The PDK used here is IHP SG13G2 with a modified .lib file: the timing, capacitance and power values were changed, while the .lef, .gds and wire RC files are unchanged. All results below are for the modified .lib, and differ from what the original PDK gives.

**src/rtl/spad_seq_ctrl_if.sv**
```systemverilog
// Handshake and scratchpad bus bundle for spad_seq_ctrl.
// master: the sequencer itself. slave: the surrounding PE network, scratchpad and MAC.
// Optional macro SPAD_SEQ_REUSE_EN adds the passes request field.
interface spad_seq_ctrl_if #(
   parameter int unsigned DATA_WIDTH = 16,
   parameter int unsigned NUM_REGS   = 9,
   parameter int unsigned ADDR_WIDTH = $clog2(NUM_REGS)
);
   logic                  start;
   logic [ADDR_WIDTH:0]   len;
`ifdef SPAD_SEQ_REUSE_EN
   logic [3:0]            passes;
`endif
   logic                  in_valid;
   logic                  in_ready;
   logic [DATA_WIDTH-1:0] in_data;
   logic                  spad_wen;
   logic [ADDR_WIDTH-1:0] spad_waddr;
   logic [DATA_WIDTH-1:0] spad_din;
   logic [ADDR_WIDTH-1:0] spad_raddr;
   logic [DATA_WIDTH-1:0] spad_dout;
   logic                  out_valid;
   logic                  out_ready;
   logic [DATA_WIDTH-1:0] out_data;
   logic                  out_last;
   logic                  busy;
   logic                  done;

   modport master (
      input  start,
      input  len,
`ifdef SPAD_SEQ_REUSE_EN
      input  passes,
`endif
      input  in_valid,
      input  in_data,
      input  spad_dout,
      input  out_ready,
      output in_ready,
      output spad_wen,
      output spad_waddr,
      output spad_din,
      output spad_raddr,
      output out_valid,
      output out_data,
      output out_last,
      output busy,
      output done
   );

   modport slave (
      output start,
      output len,
`ifdef SPAD_SEQ_REUSE_EN
      output passes,
`endif
      output in_valid,
      output in_data,
      output spad_dout,
      output out_ready,
      input  in_ready,
      input  spad_wen,
      input  spad_waddr,
      input  spad_din,
      input  spad_raddr,
      input  out_valid,
      input  out_data,
      input  out_last,
      input  busy,
      input  done
   );
endinterface

```
**src/rtl/spad_seq_ctrl.sv**
```systemverilog
// Scratchpad load-then-drain sequencer.
// Loads up to NUM_REGS operands from the upstream stream, then replays them in address order
// to the MAC. Optional macro SPAD_SEQ_REUSE_EN replays the burst 'passes' times.
module spad_seq_ctrl #(
   parameter int unsigned DATA_WIDTH = 16,
   parameter int unsigned NUM_REGS   = 9,
   parameter int unsigned ADDR_WIDTH = $clog2(NUM_REGS)
) (
   input  logic            clk,
   input  logic            rstn,
   spad_seq_ctrl_if.master bus
);
   typedef enum logic [1:0] {StIdle, StFill, StDrain, StDone} state_e;

   localparam logic [ADDR_WIDTH:0] MaxLen = (ADDR_WIDTH + 1)'(NUM_REGS);
   localparam logic [ADDR_WIDTH:0] One    = (ADDR_WIDTH + 1)'(1);

   state_e                state;
   logic [ADDR_WIDTH-1:0] wptr;
   logic [ADDR_WIDTH-1:0] rptr;
   logic [ADDR_WIDTH:0]   len_r;

   logic [ADDR_WIDTH:0]   len_clamp;
   logic [ADDR_WIDTH:0]   idx_last;
   logic                  wr_end;
   logic                  rd_end;
   logic                  final_pass;
   logic                  in_hs;
   logic                  out_hs;

`ifdef SPAD_SEQ_REUSE_EN
   logic [3:0] passes_r;
   logic [3:0] pass_cnt;
   assign final_pass = (pass_cnt == passes_r - 4'd1);
`else
   assign final_pass = 1'b1;
`endif

   assign len_clamp = (bus.len > MaxLen) ? MaxLen : bus.len;
   assign idx_last  = len_r - One;
   assign wr_end    = ({1'b0, wptr} == idx_last);
   assign rd_end    = ({1'b0, rptr} == idx_last);
   assign in_hs     = (state == StFill) && bus.in_valid;
   assign out_hs    = (state == StDrain) && bus.out_ready;

   // Sequencer state, pointers and job length.
   always_ff @(posedge clk or negedge rstn) begin
      if (!rstn) begin
         state <= StIdle;
         wptr  <= '0;
         rptr  <= '0;
         len_r <= '0;
`ifdef SPAD_SEQ_REUSE_EN
         passes_r <= '0;
         pass_cnt <= '0;
`endif
      end else begin
         unique case (state)
            StIdle: begin
               if (bus.start && (bus.len != '0)) begin
                  state <= StFill;
                  len_r <= len_clamp;
                  wptr  <= '0;
`ifdef SPAD_SEQ_REUSE_EN
                  passes_r <= (bus.passes == 4'd0) ? 4'd1 : bus.passes;
                  pass_cnt <= '0;
`endif
               end
            end
            StFill: begin
               if (in_hs) begin
                  if (wr_end) begin
                     state <= StDrain;
                     rptr  <= '0;
                  end else begin
                     wptr <= wptr + 1'b1;
                  end
               end
            end
            StDrain: begin
               if (out_hs) begin
                  if (rd_end && final_pass) begin
                     // rptr parks on the last address so raddr holds while idle.
                     state <= StDone;
                  end else if (rd_end) begin
                     rptr <= '0;
`ifdef SPAD_SEQ_REUSE_EN
                     pass_cnt <= pass_cnt + 4'd1;
`endif
                  end else begin
                     rptr <= rptr + 1'b1;
                  end
               end
            end
            StDone: begin
               state <= StIdle;
            end
            default: state <= StIdle;
         endcase
      end
   end

   // Port decode from the registered state; data paths are gated so idle outputs stay low.
   always_comb begin
      bus.in_ready   = (state == StFill);
      bus.spad_wen   = in_hs;
      bus.spad_waddr = wptr;
      bus.spad_din   = (state == StFill) ? bus.in_data : '0;
      bus.spad_raddr = rptr;
      bus.out_valid  = (state == StDrain);
      bus.out_data   = (state == StDrain) ? bus.spad_dout : '0;
      bus.out_last   = (state == StDrain) && rd_end && final_pass;
      bus.busy       = (state == StFill) || (state == StDrain);
      bus.done       = (state == StDone);
   end
endmodule

```
**src/flat_wrapper.sv**
```systemverilog
// flat-port wrapper written by rule: the top's interface ports become plain ports
module spad_seq_ctrl_flat 
#(
   parameter int unsigned DATA_WIDTH = 16,
   parameter int unsigned NUM_REGS   = 9,
   parameter int unsigned ADDR_WIDTH = $clog2(NUM_REGS)
)
  (clk, rstn, bus_start, bus_len, bus_in_valid, bus_in_data, bus_spad_dout, bus_out_ready, bus_in_ready, bus_spad_wen, bus_spad_waddr, bus_spad_din, bus_spad_raddr, bus_out_valid, bus_out_data, bus_out_last, bus_busy, bus_done);
  spad_seq_ctrl_if #(.DATA_WIDTH(DATA_WIDTH), .NUM_REGS(NUM_REGS), .ADDR_WIDTH(ADDR_WIDTH)) bus_i ();
  input  logic clk;
  input  logic rstn;
  input wire logic [$bits(bus_i.start)-1:0] bus_start;
  input wire logic [$bits(bus_i.len)-1:0] bus_len;
  input wire logic [$bits(bus_i.in_valid)-1:0] bus_in_valid;
  input wire logic [$bits(bus_i.in_data)-1:0] bus_in_data;
  input wire logic [$bits(bus_i.spad_dout)-1:0] bus_spad_dout;
  input wire logic [$bits(bus_i.out_ready)-1:0] bus_out_ready;
  output wire logic [$bits(bus_i.in_ready)-1:0] bus_in_ready;
  output wire logic [$bits(bus_i.spad_wen)-1:0] bus_spad_wen;
  output wire logic [$bits(bus_i.spad_waddr)-1:0] bus_spad_waddr;
  output wire logic [$bits(bus_i.spad_din)-1:0] bus_spad_din;
  output wire logic [$bits(bus_i.spad_raddr)-1:0] bus_spad_raddr;
  output wire logic [$bits(bus_i.out_valid)-1:0] bus_out_valid;
  output wire logic [$bits(bus_i.out_data)-1:0] bus_out_data;
  output wire logic [$bits(bus_i.out_last)-1:0] bus_out_last;
  output wire logic [$bits(bus_i.busy)-1:0] bus_busy;
  output wire logic [$bits(bus_i.done)-1:0] bus_done;
  assign bus_i.start = bus_start;
  assign bus_i.len = bus_len;
  assign bus_i.in_valid = bus_in_valid;
  assign bus_i.in_data = bus_in_data;
  assign bus_i.spad_dout = bus_spad_dout;
  assign bus_i.out_ready = bus_out_ready;
  assign bus_in_ready = bus_i.in_ready;
  assign bus_spad_wen = bus_i.spad_wen;
  assign bus_spad_waddr = bus_i.spad_waddr;
  assign bus_spad_din = bus_i.spad_din;
  assign bus_spad_raddr = bus_i.spad_raddr;
  assign bus_out_valid = bus_i.out_valid;
  assign bus_out_data = bus_i.out_data;
  assign bus_out_last = bus_i.out_last;
  assign bus_busy = bus_i.busy;
  assign bus_done = bus_i.done;
  spad_seq_ctrl #(.DATA_WIDTH(DATA_WIDTH), .NUM_REGS(NUM_REGS), .ADDR_WIDTH(ADDR_WIDTH)) u_core (.clk(clk), .rstn(rstn), .bus(bus_i));
endmodule
```
**config.mk**
```make
export PLATFORM = ihp-sg13g2
export DESIGN_NAME = spad_seq_ctrl_flat
export DESIGN_NICKNAME = d
export VERILOG_FILES = /design/src/rtl/spad_seq_ctrl_if.sv /design/src/rtl/spad_seq_ctrl.sv /design/src/flat_wrapper.sv
export SDC_FILE = /design/constraint.sdc
export NUM_CORES = 1
export LEC_CHECK = 0
export BUFFER_PORTS_ARGS = -buffer_cell sg13g2_buf_2
export CORE_AREA = 25 25 102 105
export DETAILED_ROUTE_END_ITERATION = 8
export DIE_AREA = 0 0 127 130
export LIB_FILES = /design/modified/sg13g2_stdcell_typ_1p20V_25C.lib
export PLACE_DENSITY = 0.62
export SKIP_CTS_REPAIR_TIMING = 1
export SLEW_MARGIN = 40
export SYNTH_ARGS = -nofsm -noshare
export SYNTH_HDL_FRONTEND = slang
export SYNTH_SLANG_ARGS = --single-unit
```
**constraint.sdc**
```tcl
create_clock -name clk -period 3.7 [get_ports clk]
set_clock_uncertainty 0.1 [all_clocks]
set_input_delay 0 -clock clk [delete_from_list [all_inputs] [get_ports clk]]
set_output_delay 0 -clock clk [all_outputs]
set_load 0.02 [all_outputs]
```
**ihp-sg13g2_excerpts/config.mk**
```make
# From ihp-sg13g2/config.mk (excerpt)
# A value set with ?= is a default, which the design's own settings replace.
export DONT_USE_CELLS += \
sg13g2_lgcp_1 \
sg13g2_sighold \
sg13g2_slgcp_1 \
sg13g2_dfrbp_2
export IO_PLACER_V ?= Metal2
export IO_PLACER_H ?= Metal3
export MIN_ROUTING_LAYER    ?= Metal2
export MAX_ROUTING_LAYER    ?= Metal5
```
**ihp-sg13g2_excerpts/tech.lef**
```lef
# From ihp-sg13g2/lef/sg13g2_tech.lef (excerpt)
LAYER Metal2
  TYPE ROUTING ;
  DIRECTION VERTICAL ;
  PITCH 0.48 ;
  WIDTH 0.20 ;
END Metal2
LAYER Metal3
  TYPE ROUTING ;
  DIRECTION HORIZONTAL ;
  PITCH 0.42 ;
  WIDTH 0.20 ;
END Metal3
LAYER Metal4
  TYPE ROUTING ;
  DIRECTION VERTICAL ;
  PITCH 0.48 ;
  WIDTH 0.20 ;
END Metal4
LAYER Metal5
  TYPE ROUTING ;
  DIRECTION HORIZONTAL ;
  PITCH 0.42 ;
  WIDTH 0.20 ;
END Metal5
# From ihp-sg13g2/lef/sg13g2_stdcell.lef (excerpt)
SITE CoreSite
  CLASS CORE ;
  SIZE 0.48 BY 3.78 ;
END CoreSite
```
**ihp-sg13g2_excerpts/setRC.tcl**
```tcl
# From ihp-sg13g2/setRC.tcl (excerpt)
# Resistance in kohm and capacitance in pF, per um of wire. Final timing uses extracted values instead.
set_layer_rc -layer Metal2 -resistance 2.53519E-03 -capacitance 1.69121E-04
set_layer_rc -layer Metal3 -resistance 1.54329E-03 -capacitance 1.82832E-04
set_layer_rc -layer Metal4 -resistance 6.31424E-04 -capacitance 1.66454E-04
set_layer_rc -layer Metal5 -resistance 6.84051E-04 -capacitance 8.57431E-05
set_wire_rc -signal -resistance 2.07259E-03 -capacitance 1.73072E-04
set_wire_rc -clock -resistance 2.48603E-03 -capacitance 1.44812E-04
```
**ihp-sg13g2_excerpts/modified/cells.lib**
```liberty
/* Modified .lib (not the original IHP SG13G2 values) */
/* Excerpt of the modified library that the flow read. Cells: for some kinds of gate, the type with
   the most total area after synthesis of the first run. Some cells of the worst setup path after
   layout of the first run are included. Some of that path's arcs have their delay table, with only
   the index points near the path's slews and loads. Of an arc's conditions, only those that set its
   delay on the path are kept. The other tables are samples, cut to their first index points.
   Everything else is left out. */
/* /design/modified/sg13g2_stdcell_typ_1p20V_25C.lib (modified) */
library (sg13g2_stdcell_typ_1p20V_25C) {
  delay_model : table_lookup;
  capacitive_load_unit (1,pf);
  leakage_power_unit : "1pW";
  time_unit : "1ns";
  voltage_unit : "1V";
  input_threshold_pct_fall : 50;
  input_threshold_pct_rise : 50;
  nom_voltage : 1.2;
  output_threshold_pct_fall : 50;
  output_threshold_pct_rise : 50;
  slew_lower_threshold_pct_fall : 20;
  slew_lower_threshold_pct_rise : 20;
  slew_upper_threshold_pct_fall : 80;
  slew_upper_threshold_pct_rise : 80;
  power_lut_template (POWER_7x7ds1) {
    variable_1 : input_transition_time;
    variable_2 : total_output_net_capacitance;
  }
  lu_table_template (TIMING_DELAY_7x7ds1) {
    variable_1 : input_net_transition;
    variable_2 : total_output_net_capacitance;
  }
  power_lut_template (passive_POWER_7x1ds1) {
    variable_1 : input_transition_time;
  }
  cell (sg13g2_a21oi_1) {
    area : 9.072;
    cell_leakage_power : 222.085;
    pin (Y) {
      direction : "output";
      function : "!((A1*A2)+B1)";
      timing () {
        related_pin : "A1";
        timing_sense : negative_unate;
        timing_type : combinational;
        cell_rise (TIMING_DELAY_7x7ds1) {
          index_1 ("0.0186, 0.0966, 0.174");
          index_2 ("0.001, 0.0234");
          values ( \
            "0.055354, 0.21087", \
            "0.0857244, 0.249171", \
            "0.102349, 0.281373" \
          );
        }
      }
    }
    pin (A1) {
      direction : "input";
      capacitance : 0.00298378;
    }
    pin (A2) {
      direction : "input";
      capacitance : 0.003019;
    }
    pin (B1) {
      direction : "input";
      capacitance : 0.00284951;
    }
  }
  cell (sg13g2_and2_1) {
    area : 9.072;
    cell_leakage_power : 282.101;
    pin (X) {
      direction : "output";
      function : "(A*B)";
      internal_power () {
        related_pin : "B";
        rise_power (POWER_7x7ds1) {
          index_1 ("0.0186, 0.0966");
          index_2 ("0.001, 0.0234");
          values ( \
            "0.00905876, 0.00952533", \
            "0.00877296, 0.00919062" \
          );
        }
      }
    }
    pin (A) {
      direction : "input";
      capacitance : 0.0029748;
    }
    pin (B) {
      direction : "input";
      capacitance : 0.00296726;
    }
  }
  cell (sg13g2_and3_2) {
    area : 12.7008;
    pin (X) {
      direction : "output";
      function : "(A*B*C)";
      timing () {
        related_pin : "C";
        timing_sense : positive_unate;
        timing_type : combinational;
        cell_fall (TIMING_DELAY_7x7ds1) {
          index_1 ("0.0186, 0.0966");
          index_2 ("0.001, 0.0468, 0.078");
          values ( \
            "0.0959035, 0.174328, 0.216365", \
            "0.143751, 0.223037, 0.265165" \
          );
        }
      }
    }
    pin (A) {
      direction : "input";
      capacitance : 0.00298872;
    }
    pin (B) {
      direction : "input";
      capacitance : 0.00295303;
    }
    pin (C) {
      direction : "input";
      capacitance : 0.00295757;
    }
  }
  cell (sg13g2_buf_1) {
    area : 7.2576;
    cell_leakage_power : 175.404;
    pin (X) {
      direction : "output";
      function : "A";
      timing () {
        related_pin : "A";
        timing_sense : positive_unate;
        timing_type : combinational;
        cell_fall (TIMING_DELAY_7x7ds1) {
          index_1 ("0.0186, 0.0966");
          index_2 ("0.0234, 0.039");
          values ( \
            "0.100339, 0.13278", \
            "0.132186, 0.164689" \
          );
        }
      }
    }
    pin (A) {
      direction : "input";
      capacitance : 0.00258026;
    }
  }
  cell (sg13g2_dfrbpq_1) {
    area : 48.9888;
    cell_leakage_power : 678.986;
    pin (Q) {
      direction : "output";
      function : "IQ";
      timing () {
        related_pin : "CLK";
        timing_sense : non_unate;
        timing_type : rising_edge;
        cell_fall (TIMING_DELAY_7x7ds1) {
          index_1 ("0.0186, 0.0966, 0.174");
          index_2 ("0.001, 0.0234");
          values ( \
            "0.186685, 0.253033", \
            "0.232192, 0.298692", \
            "0.262784, 0.329249" \
          );
        }
      }
    }
    pin (CLK) {
      direction : "input";
      capacitance : 0.00351749;
      internal_power () {
        rise_power (passive_POWER_7x1ds1) {
          index_1 ("0.0186, 0.0966");
          values ( \
            "0.0184482, 0.017803" \
          );
        }
      }
    }
    pin (D) {
      direction : "input";
      capacitance : 0.00180292;
    }
    pin (RESET_B) {
      direction : "input";
      capacitance : 0.00646006;
    }
    ff (IQ,IQN) {
      clear : "RESET_B'";
      clocked_on : "CLK";
      next_state : "D";
    }
  }
  cell (sg13g2_inv_1) {
    area : 5.4432;
    cell_leakage_power : 83.7943;
    pin (Y) {
      direction : "output";
      function : "!(A)";
      timing () {
        related_pin : "A";
        timing_sense : negative_unate;
        timing_type : combinational;
        cell_rise (TIMING_DELAY_7x7ds1) {
          index_1 ("0.0186, 0.0966, 0.174");
          index_2 ("0.001, 0.0234");
          values ( \
            "0.0170687, 0.0704644", \
            "0.0330617, 0.105725", \
            "0.0410512, 0.133655" \
          );
        }
      }
    }
    pin (A) {
      direction : "input";
      capacitance : 0.00324022;
    }
  }
  cell (sg13g2_mux2_1) {
    area : 18.144;
    cell_leakage_power : 312.851;
    pin (X) {
      direction : "output";
      function : "(!S*A0)+(S*A1)";
      timing () {
        related_pin : "A0";
        timing_sense : positive_unate;
        timing_type : combinational;
        cell_rise (TIMING_DELAY_7x7ds1) {
          index_1 ("0.0186, 0.0966");
          index_2 ("0.001, 0.0234");
          values ( \
            "0.049768, 0.0942547", \
            "0.0721395, 0.116836" \
          );
        }
      }
    }
    pin (A0) {
      direction : "input";
      capacitance : 0.00286397;
    }
    pin (A1) {
      direction : "input";
      capacitance : 0.00297115;
    }
    pin (S) {
      direction : "input";
      capacitance : 0.00520182;
    }
  }
  cell (sg13g2_nand4_1) {
    area : 10.8864;
    cell_leakage_power : 175.818;
    pin (Y) {
      direction : "output";
      function : "!(A*B*C*D)";
      timing () {
        related_pin : "A";
        timing_sense : negative_unate;
        timing_type : combinational;
        cell_rise (TIMING_DELAY_7x7ds1) {
          index_1 ("0.0186, 0.0966, 0.174");
          index_2 ("0.001, 0.0234");
          values ( \
            "0.0239839, 0.0798621", \
            "0.0462223, 0.117918", \
            "0.057263, 0.148266" \
          );
        }
      }
    }
    pin (A) {
      direction : "input";
      capacitance : 0.00358879;
    }
    pin (B) {
      direction : "input";
      capacitance : 0.00376292;
    }
    pin (C) {
      direction : "input";
      capacitance : 0.00378634;
    }
    pin (D) {
      direction : "input";
      capacitance : 0.00374917;
    }
  }
  cell (sg13g2_nor2_1) {
    area : 7.2576;
    cell_leakage_power : 128.531;
    pin (Y) {
      direction : "output";
      function : "!(A+B)";
      timing () {
        related_pin : "A";
        timing_sense : negative_unate;
        timing_type : combinational;
        cell_rise (TIMING_DELAY_7x7ds1) {
          index_1 ("0.0186, 0.0966");
          index_2 ("0.001, 0.0234, 0.039");
          values ( \
            "0.0356557, 0.146979, 0.223292", \
            "0.055769, 0.173434, 0.250003" \
          );
        }
      }
      internal_power () {
        related_pin : "B";
        rise_power (POWER_7x7ds1) {
          index_1 ("0.0186, 0.0966");
          index_2 ("0.001, 0.0234, 0.039");
          values ( \
            "0.00337084, 0.00400132, 0.0040051", \
            "0.00324495, 0.00361909, 0.00367269" \
          );
        }
      }
    }
    pin (A) {
      direction : "input";
      capacitance : 0.00258458;
    }
    pin (B) {
      direction : "input";
      capacitance : 0.0024812;
    }
  }
  cell (sg13g2_o21ai_1) {
    area : 9.072;
    cell_leakage_power : 173.497;
    pin (Y) {
      direction : "output";
      function : "!((A1+A2)*B1)";
      timing () {
        related_pin : "A1";
        timing_sense : negative_unate;
        timing_type : combinational;
        cell_rise (TIMING_DELAY_7x7ds1) {
          index_1 ("0.0186, 0.0966, 0.174");
          index_2 ("0.001, 0.0234");
          values ( \
            "0.0815466, 0.272825", \
            "0.116325, 0.312359", \
            "0.138938, 0.346193" \
          );
        }
      }
      timing () {
        related_pin : "B1";
        timing_sense : negative_unate;
        timing_type : combinational;
        when : "(!A1 * A2)";
        cell_fall (TIMING_DELAY_7x7ds1) {
          index_1 ("0.0966, 0.174");
          index_2 ("0.001, 0.0234, 0.039");
          values ( \
            "0.0626088, 0.201184, 0.280766", \
            "0.0760749, 0.242363, 0.327343" \
          );
        }
      }
    }
    pin (A1) {
      direction : "input";
      capacitance : 0.00354013;
    }
    pin (A2) {
      direction : "input";
      capacitance : 0.00350763;
    }
    pin (B1) {
      direction : "input";
      capacitance : 0.00337011;
    }
  }
  cell (sg13g2_or2_1) {
    area : 9.072;
    cell_leakage_power : 178.087;
    pin (X) {
      direction : "output";
      function : "(A+B)";
    }
    pin (A) {
      direction : "input";
      capacitance : 0.00318469;
    }
    pin (B) {
      direction : "input";
      capacitance : 0.00296328;
    }
  }
  cell (sg13g2_or4_1) {
    area : 14.5152;
    pin (X) {
      direction : "output";
      function : "(A+B+C+D)";
      timing () {
        related_pin : "C";
        timing_sense : positive_unate;
        timing_type : combinational;
        cell_fall (TIMING_DELAY_7x7ds1) {
          index_1 ("0.0186, 0.0966");
          index_2 ("0.001, 0.0234");
          values ( \
            "0.172888, 0.262992", \
            "0.19954, 0.290309" \
          );
        }
      }
    }
    pin (A) {
      direction : "input";
      capacitance : 0.00333833;
    }
    pin (B) {
      direction : "input";
      capacitance : 0.00322132;
    }
    pin (C) {
      direction : "input";
      capacitance : 0.00317906;
    }
    pin (D) {
      direction : "input";
      capacitance : 0.00307315;
    }
  }
  cell (sg13g2_xnor2_1) {
    area : 14.5152;
    cell_leakage_power : 366.162;
    pin (Y) {
      direction : "output";
      function : "!(A^B)";
      timing () {
        related_pin : "A";
        timing_sense : non_unate;
        timing_type : combinational;
        cell_rise (TIMING_DELAY_7x7ds1) {
          index_1 ("0.0186, 0.0966");
          index_2 ("0.001, 0.0234, 0.039");
          values ( \
            "0.0484125, 0.165909, 0.245949", \
            "0.0729246, 0.194539, 0.274902" \
          );
        }
      }
    }
    pin (A) {
      direction : "input";
      capacitance : 0.00680237;
    }
    pin (B) {
      direction : "input";
      capacitance : 0.00615686;
    }
  }
}
```
# results with the modified .lib
The excerpt's cells in the synthesized netlist of the first run
cells by type
  library cell      number  area of all instances (um2)
  dfrbpq_1          14      685.8
  and2_1            38      344.7
  nor2_1            17      123.4
  mux2_1            5       90.7
  o21ai_1           8       72.6
  nand4_1           6       65.3
  a21oi_1           6       54.4
  inv_1             10      54.4
  buf_1             5       36.3
  xnor2_1           2       29.0
  or2_1             3       27.2
  or4_1             1       14.5
  and3_2            1       12.7
  other types (13)  39      397.2
  all cells         155     2,008.4

Cell delays on the worst setup path of the routed design of the first run
Loads are pin plus wire capacitance. Wire resistance can move a delay away from a plain table lookup.

launch
  kind = reg2reg
  clock arrival at the launching flip-flop = 0.1620 ns

arc by arc
  library cell  pins    edge in and out  wire delay to the input (ns)  slew at the input (ns)  fanout  load (pF)  arc delay (ns)
  dfrbpq_1      CLK->Q  rise->fall       0.0000                        0.0474                  3       0.0101     0.2306
  buf_1         A->X    fall->fall       0.0000                        0.0480                  8       0.0308     0.1275
  or2_1         A->X    fall->fall       0.0004                        0.0940                  4       0.0189     0.1803
  or4_1         C->X    fall->fall       0.0001                        0.0785                  2       0.0084     0.2231
  and3_2        C->X    fall->fall       0.0001                        0.0600                  3       0.0127     0.1414
  or2_2         A->X    fall->fall       0.0001                        0.0435                  5       0.0283     0.1841
  o21ai_1       A1->Y   fall->rise       0.0004                        0.0747                  1       0.0062     0.1515
  o21ai_1       B1->Y   rise->fall       0.0001                        0.1188                  1       0.0023     0.0752

end of the path
  arrival time = 1.4767 ns
  required time = 3.6243 ns
  slack = 2.1476 ns

# results with the modified .lib
==> results.yml, run 1 <==
timing:
  slew_headroom: 0.887
  period_share: 0.420
  final-setup-viol-count: 0
  hold_viol_final: 1
  slew_viol_final: 0
  fmax_ghz: 0.644
  grt_setup_unrepaired: "false"
  worst_slack_ns: 2.15
  fin_hold_ws_ns: -0.00142
  min_period_ns: 1.55
  setup_tns_ns: 0
  drv_fanout: 0
  tightest_slew_ns: 0.284
floorplan:
  dieArea_mm2: 0.0165
  initial_core_util: 0.348
  dieWidth_um: 127
  nWellTaps: 0
  die_y_um: 130
  coreArea_mm2: 0.00577
  rows: 20
  ios: 88
clocking:
  cts_root_buf: "buf_4"
  cts.clk_slew.worst_paths_ns: 0.05
  cts_tree: "done"
  clock_sinks: 14
  cts_made_buffers: 3
  insertion_delay_ns: 0.17
  clock_path_buffers: 2
  htree_levels: 1
yosys:
  synth.most_common_cell: "and2_1"
  ys_seq_area_frac: 0.341
  synth_warnings: 1
  synth_nets: 197
  synth_flop_cell: "dfrbpq_1"
  yosysTopAreaCellShare: 0.341
  synth.distinct_cells: 26
  yosys.area.top_type: "dfrbpq_1"
  syn-instance-count: 155
  synth_common_cells: "and2_1, nor2_1, dfrbpq_1, inv_1"
  synthTopCellsByArea: "dfrbpq_1, and2_1, nor2_1"
  syn_area_mm2: 0.00201
  avgSynthCellArea_um2: 13.0
  synth_seq_cells: 14
setup_path:
  start_kind: "flop"
  critPathLaunch: "u_core.len_r[1]$_DFFE_PN0P_"
  critPathMaxFanout: 8
  r2r_setup_slack_ns: 2.15
  reg2reg_depth: 7
  crit_type: "flop to flop"
  cp_data_arrival_time_ns: 1.48
  end_kind: "flop"
  r2r-start: "u_core.len_r[1]$_DFFE_PN0P_"
  r2r-end: "u_core.state[0]$_DFFE_PN0P_"
  worstPathRequired_ns: 3.62
pwr:
  p_leak_uw: 0.308
  p_sw_uw: 332
  internal-power_uw: 740
  p_per_area_mw_per_mm2: 364
  power_frac_seq: 0.497
  ir_drop_mv: 3.23
  switching_share: 0.309
  pwr-share-clk: 0.066
  p_comb_frac: 0.438
final_layout:
  nFillCells: 353
  fin_area_mm2: 0.00294
  area_growth_pct: 46.6
  seqCellArea_um2: 686
  antennaDiodeCount: 0
  drive_above_1_share: 0.370
  fin_nets: 298
  multiInputGateArea_mm2: 0.00121
  utilization: 0.510
global_route:
  grt_pass1_wl_mm: 9.40
  grt_use_total: 0.0511
  grt_pass1_vias: 1327
  grt-ovfl-total: 0
  antenna_found_initial: 0
  grt_max_degree: 9
placement:
  numPortBuffers: 87
  place.detailed.hpwl_mm: 5.58
  dp_slack_ns: 2.18
  place.gp.congestion: 0.600
  dpl-instance-area_mm2: 0.00280
routing:
  via_per_inst: 5.15
  wl_per_cell_um: 25.3
  first_iter_violations: 72
  wl_metal2_mm: 3.46
  antenna_left: 0
  metal3_length_mm: 2.90
  dr.pass1.iters: 4
  drc: 0
  vias: 1307
  dr_wl_metal4_um: 52
  wirelength_mm: 6.41
min_path:
  min_to: "u_core.len_r[3]$_DFFE_PN0P_"
  min_from: "bus_len[3]"
  min_path_type: "input pin to flop"
  worstHoldPathCells: 3
job:
  maxCapViolations: 0
outcome:
  violations: "negative hold slack"
  status: "finished, violations left"
area by class of cell:
type,instances,share of cell area
Clock buffer,3,0.0148
Inverter,10,0.0185
Multi-Input combinational cell,125,0.410
Sequential cell,14,0.233
Timing Repair Buffer,102,0.323
cell usage in the layout (no fill, tap or decap), types with 6 or more instances in the layout:
cell type / netlist / routed
inv_1: 10 / 10
a21oi_1: 6 / 6
and2_1: 38 / 38
nor2_1: 17 / 17
buf_1: 5 / 9
nand3_1: 7 / 7
dlygate4sd3_1: 0 / 6
nand4_1: 6 / 6
o21ai_1: 8 / 8
buf_2: 0 / 87
nand2_1: 8 / 8
dfrbpq_1: 14 / 14
routing by layer:
metal   global-route usage  share of wire  vias to the layer above
Metal2               0.125           0.54                      569
Metal3              0.0832           0.45                       14
Metal4                   0         0.0081                        0
Metal5                   0              0                        -
Metal1                   -              -                      724
cells by family (layout without fill, tap and decap cells):
logic type,after synthesis,in the layout,synth area share
xor+xnor,2,2,0.0145
compound gates,21,21,0.104
buf+inv,16,115,0.0569
mux,6,6,0.0551
simple gates,96,96,0.428
flops,14,14,0.341
power by group through the flow:
| stage | clock network, µW | logic, µW | registers [µW] |
|---|---|---|---|
| 4_1_cts | 73.5 | 466 | 533 |
| 6_report | 70.3 | 469 | 533 |
| 2_1_floorplan | 0 | 293 | 554 |
| 5_1_grt | 77.7 | 514 | 541 |
| 3_5_place_dp | 0 | 464 | 538 |
| 3_3_place_gp | 0 | 463 | 538 |
sequential cells by signal, summed over array words and instances, names as in the netlist:
name,cells
u_core.bus.spad_raddr,4
u_core.bus.spad_waddr,4
u_core.len_r,4
u_core.state,2
critical path: stages, from the launching register on:
cell and delay, ns:
dfrbpq_1 0.23, buf_1 0.13, or2_1 0.18, or4_1 0.22
and3_2 0.14, or2_2 0.18, o21ai_1 0.15, o21ai_1 0.08
worst max-delay path by stage:
stage                                           end  slack (ns)  cells past startpoint
4_1_cts        u_core.bus.spad_raddr[0]$_DFFE_PN0P_        2.16                      7
6_report                u_core.state[0]$_DFFE_PN0P_        2.15                      7
5_1_grt        u_core.bus.spad_raddr[0]$_DFFE_PN0P_        1.99                      7
2_1_floorplan           u_core.state[0]$_DFFE_PN0P_        2.33                      6
3_5_place_dp            u_core.state[0]$_DFFE_PN0P_        2.18                      7
3_3_place_gp            u_core.state[0]$_DFFE_PN0P_        2.19                      7
stage by stage:
stage	hold slack (ns)	power, µW	cells
global placement	0.113	1000	245
global route	0.00783	1130	254
detailed placement	0.113	1000	245
finish	-0.00142	1070	254
floorplan	0.0118	846	155
CTS	-0.0618	1070	248
No activity file was read; power rests on OpenSTA's default activity.
==> run 2, diff against run 1 <==
clock period = 1.6 ns   (was 3.7 ns; I/O delays follow)
# results with the modified .lib
==> run 2 against run 1 <==
Net effect:
- the flow still finishes with violations (negative hold slack)
- cell area up 0.49%
- final cell count grew 0.79%
- hold slack got worse by 0.0062 ns
- core utilization grew 0.25 points
- via count rose by 2.4%
- sequential power rose by 130%
- routed wire length increased by 0.67%
- power grew 130%
- setup slack worse by 2.0 ns
- combinational power rose by 130%
- sequential cell count is the same
- clock power rose by 130%
- highest routed layer unchanged
==> results.yml, run 2 (synthesized netlist as in run 1, its figures left out) <==
floorplan:
  die_y_um: 130
  dieWidth_um: 127
  rows: 20
  dieArea_mm2: 0.0165
  ios: 88
  coreArea_mm2: 0.00577
  nWellTaps: 0
  initial_core_util: 0.348
pwr:
  p_per_area_mw_per_mm2: 844
  p_leak_uw: 0.299
  ir_drop_mv: 7.55
timing:
  final-setup-viol-count: 0
  setup_tns_ns: 0
  hold_viol_final: 1
  period_share: 0.897
  grt_setup_unrepaired: "false"
  slew_headroom: 0.902
  tightest_slew_ns: 0.246
  fmax_ghz: 0.697
  drv_fanout: 0
  min_period_ns: 1.44
  slew_viol_final: 0
  fin_hold_ws_ns: -0.00764
clocking:
  cts_made_buffers: 3
  htree_levels: 1
  cts_root_buf: "buf_4"
  clock_path_buffers: 2
  clock_sinks: 14
  cts.clk_slew.worst_paths_ns: 0.05
  cts_tree: "done"
  insertion_delay_ns: 0.17
final_layout:
  fin_area_mm2: 0.00296
  area_growth_pct: 47.3
  drive_above_1_share: 0.379
  layout_commonest_cell: "buf_2"
  fin_nets: 300
  antennaDiodeCount: 0
  final_cell_mix: "buf_2, and2_1, nor2_1"
  utilization: 0.513
routing:
  drc: 0
  via_per_inst: 5.23
  dr.pass1.iters: 4
  first_iter_violations: 83
  wl_per_cell_um: 25.2
  vias: 1339
  antenna_left: 0
  wirelength_mm: 6.46
setup_path:
  end_kind: "flop"
  critPathMaxFanout: 6
  cp_data_arrival_time_ns: 1.34
  r2r_setup_slack_ns: 0.16
  start_kind: "flop"
  crit_type: "flop to flop"
  worstPathRequired_ns: 1.51
global_route:
  grt-ovfl-total: 0
  grt_pass1_vias: 1328
  grt_max_degree: 9
  antenna_found_initial: 0
  grt_pass1_wl_mm: 9.27
  grt_use_total: 0.0509
outcome:
  violations: "negative hold slack"
  status: "finished, violations left"
placement:
  numPortBuffers: 87
  place.gp.congestion: 0.601
  place.detailed.hpwl_mm: 5.63
  dpl-instance-area_mm2: 0.00283
job:
  maxCapViolations: 0
min_path:
  min_path_type: "input pin to flop"
==> run 2: changes by cell type in the layout (fill, tap and decap cells not counted) <==
| cell | previous run | this run |
|---|---|---|
| a21oi_2 | 0 | 1 |
| dfrbpq_1 | 14 | 12 |
| dfrbpq_2 | 0 | 2 |
| a21oi_1 | 6 | 5 |
| buf_1 | 9 | 12 |
| dlygate4sd3_1 | 6 | 5 |
==> run 2: worst paths after layout <==
path | start | endpoint | cells past startpoint
setup / recovery | u_core.len_r[3]$_DFFE_PN0P_ | u_core.bus.spad_raddr[0]$_DFFE_PN0P_ | 6
hold / removal | bus_len[0] | u_core.len_r[0]$_DFFE_PN0P_ | 3
setup reg to reg | u_core.len_r[3]$_DFFE_PN0P_ | u_core.bus.spad_raddr[0]$_DFFE_PN0P_ | 6
hold reg to reg | u_core.len_r[1]$_DFFE_PN0P_ | u_core.len_r[1]$_DFFE_PN0P_ | 1
max in group asynchronous | rstn | u_core.bus.spad_raddr[3]$_DFFE_PN0P_ | 2
min in group asynchronous | rstn | u_core.bus.spad_waddr[2]$_DFFE_PN0P_ | 1
==> run 2: cell type report <==
class,instances,area (µm²)
fill,371,2810
timing repair buffer,104,958
inverter,10,54.4
sequential,14,689
clock buffer,3,43.5
multi-input combinational,125,1210
==> run 2: routing by layer <==
metal	GRT usage	routed length, µm	vias to the layer above
Metal1	-	-	729
Metal5	0	0	-
Metal4	0	46	0
Metal3	0.0845	2970	14
Metal2	0.123	3440	596
==> run 2: through the flow <==
step | setup slack [ns] | cells | total power (µW)
floorplan | 0.233 | 155 | 1960
global placement | 0.145 | 248 | 2330
detailed placement | 0.125 | 248 | 2330
CTS | 0.108 | 251 | 2490
global route | 0.0318 | 256 | 2650
finish | 0.165 | 256 | 2500
==> run 2: report_power, final <==
part	internal [µW]	total (µW)	switching (µW)
clock	82.1	164	81.4
combinational	517	1090	571
sequential	1130	1250	118
==> run 2: critical path, cell delays in order, from the launching register on <==
cell	delay, ns
dfrbpq_1	0.29
xnor2_1	0.14
mux2_1	0.12
o21ai_1	0.19
a21oi_2	0.19
nand2b_1	0.14
o21ai_1	0.11
==> run 3, diff against run 2 <==
CORE_AREA = 25 25 95 98   (was 25 25 102 105)
CTS_BUF_LIST = sg13g2_buf_16   (was default)
DIE_AREA = 0 0 120 123   (was 0 0 127 130)
PLACE_DENSITY = 0.74   (was 0.62)
# results with the modified .lib
==> run 3 against run 2 <==
Net effect:
- the run now ends clean
- sequential cell count unchanged
- clock power rose to 2.6 times the previous value
- combinational power about the same
- via count down 0.30%
==> results.yml, run 3 (synthesized netlist as in run 1, its figures left out) <==
global_route:
  grt-ovfl-total: 0
  grt_pass1_vias: 1387
  grt_use_total: 0.0608
  antenna_found_initial: 0
  grt_pass1_wl_mm: 9.74
  grt_max_degree: 9
final_layout:
  fin_area_mm2: 0.00297
  utilization: 0.631
  fin_nets: 295
  antennaDiodeCount: 0
  layout_commonest_cell: "buf_2"
  final_cell_mix: "buf_2, and2_1, nor2_1"
  drive_above_1_share: 0.382
  area_growth_pct: 47.8
pwr:
  p_sw_uw: 801
  ir_drop_mv: 6.66
  power_frac_seq: 0.453
  p_per_area_mw_per_mm2: 931
  p_leak_uw: 0.201
  pwr-share-clk: 0.157
  p_comb_frac: 0.390
  switching_share: 0.290
  internal-power_uw: 1960
setup_path:
  cp_slowest_cell: "dfrbpq_1"
  crit_top_cell: "o21ai_1"
  crit_family: "simple AND/OR/NAND/NOR gates"
  end_kind: "flop"
  cp_cell_sequence: "or2_1, or4_1, and3_2, or2_2, o21ai_1, o21ai_1"
  worstPathRequired_ns: 1.46
  critPathMaxFanout: 6
  slowest_delay_ns: 0.25
  cp_data_arrival_time_ns: 1.32
  crit_type: "flop to flop"
  start_kind: "flop"
  timing.critical_path.buf_inv: 0
floorplan:
  die_y_um: 123
  nWellTaps: 0
  rows: 18
  initial_core_util: 0.427
  dieWidth_um: 120
  coreArea_mm2: 0.00470
  ios: 88
  dieArea_mm2: 0.0148
timing:
  hold_viol_final: 0
  slew_headroom: 0.908
  tightest_slew_ns: 0.231
  grt_setup_unrepaired: "false"
  worst_slack_ns: 0.141
  min_period_ns: 1.46
  slew_viol_final: 0
  drv_fanout: 0
  fmax_ghz: 0.685
  period_share: 0.912
  setup_tns_ns: 0
  final-setup-viol-count: 0
clocking:
  clock_path_buffers: 2
  cts_tree: "done"
  cts.clk_slew.worst_paths_ns: 0.02
  cts_root_buf: "buf_16"
  htree_levels: 1
  insertion_delay_ns: 0.12
  clock_sinks: 14
  cts_made_buffers: 3
job:
  maxCapViolations: 0
routing:
  antenna_left: 0
  first_iter_violations: 98
  via_per_inst: 5.32
  vias: 1335
  drc: 0
  wl_per_cell_um: 26.4
  wirelength_mm: 6.62
  dr.pass1.iters: 4
placement:
  numPortBuffers: 87
  place.detailed.hpwl_mm: 5.83
  dpl-instance-area_mm2: 0.00283
  dp_slack_ns: 0.109
  place.gp.congestion: 0.650
outcome:
  status: "finished, final reports clean"
min_path:
  min_path_type: "input pin to flop"
run 3: cell types whose count changed in the layout (fill, tap and decap cells not counted), sizes merged:
cell and change:
dlygate4sd3 -5
run 3: through the flow:
stage | instances | total power, µW | hold slack, ns
4_1_cts | 251 | 2770 | 0.00846
6_report | 251 | 2760 | 0.0167
3_3_place_gp | 248 | 2310 | 0.113
2_1_floorplan | 155 | 1960 | 0.0118
5_1_grt | 251 | 2920 | 0.0261
3_5_place_dp | 248 | 2330 | 0.113
run 3: worst min-delay path: stages:
cell and delay [ns]:
buf_2 0.07, nand4_1 0.04, nand3b_1 0.07
run 3: worst paths after layout:
| check | start | slack (ns) | to | cells after the start |
|---|---|---|---|---|
| setup / recovery | u_core.len_r[1]$_DFFE_PN0P_ | 0.14 | u_core.state[0]$_DFFE_PN0P_ | 6 |
| hold / removal | bus_in_valid | 0.02 | u_core.bus.spad_waddr[0]$_DFFE_PN0P_ | 3 |
| setup reg to reg | u_core.len_r[1]$_DFFE_PN0P_ | 0.14 | u_core.state[0]$_DFFE_PN0P_ | 6 |
| hold reg to reg | u_core.len_r[1]$_DFFE_PN0P_ | 0.30 | u_core.len_r[1]$_DFFE_PN0P_ | 1 |
| max in group asynchronous | rstn | 1.02 | u_core.bus.spad_raddr[0]$_DFFE_PN0P_ | 2 |
| min in group asynchronous | rstn | 0.08 | u_core.len_r[0]$_DFFE_PN0P_ | 1 |
run 3: per-layer routing:
metal	wire, µm	track usage	vias to the layer above
Metal3	3870	0.119	31
Metal1	-	-	720
Metal2	2630	0.124	584
Metal4	121	0	0
Metal5	0	0	-
run 3: cell type report:
type,instances,area (µm²)
Multi-Input combinational cell,125,1210
Clock buffer,3,136
Timing Repair Buffer,99,876
Sequential cell,14,688
Inverter,10,54.4
Fill cell,267,1730
run 3: power groups by stage:
| stage | registers, µW | logic [µW] | clock network, µW |
|---|---|---|---|
| after floorplan | 1280 | 677 | 0 |
| after global placement | 1250 | 1060 | 0 |
| after detailed placement | 1260 | 1070 | 0 |
| after CTS | 1250 | 1080 | 440 |
| after global routing | 1280 | 1190 | 455 |
| final | 1250 | 1080 | 434 |
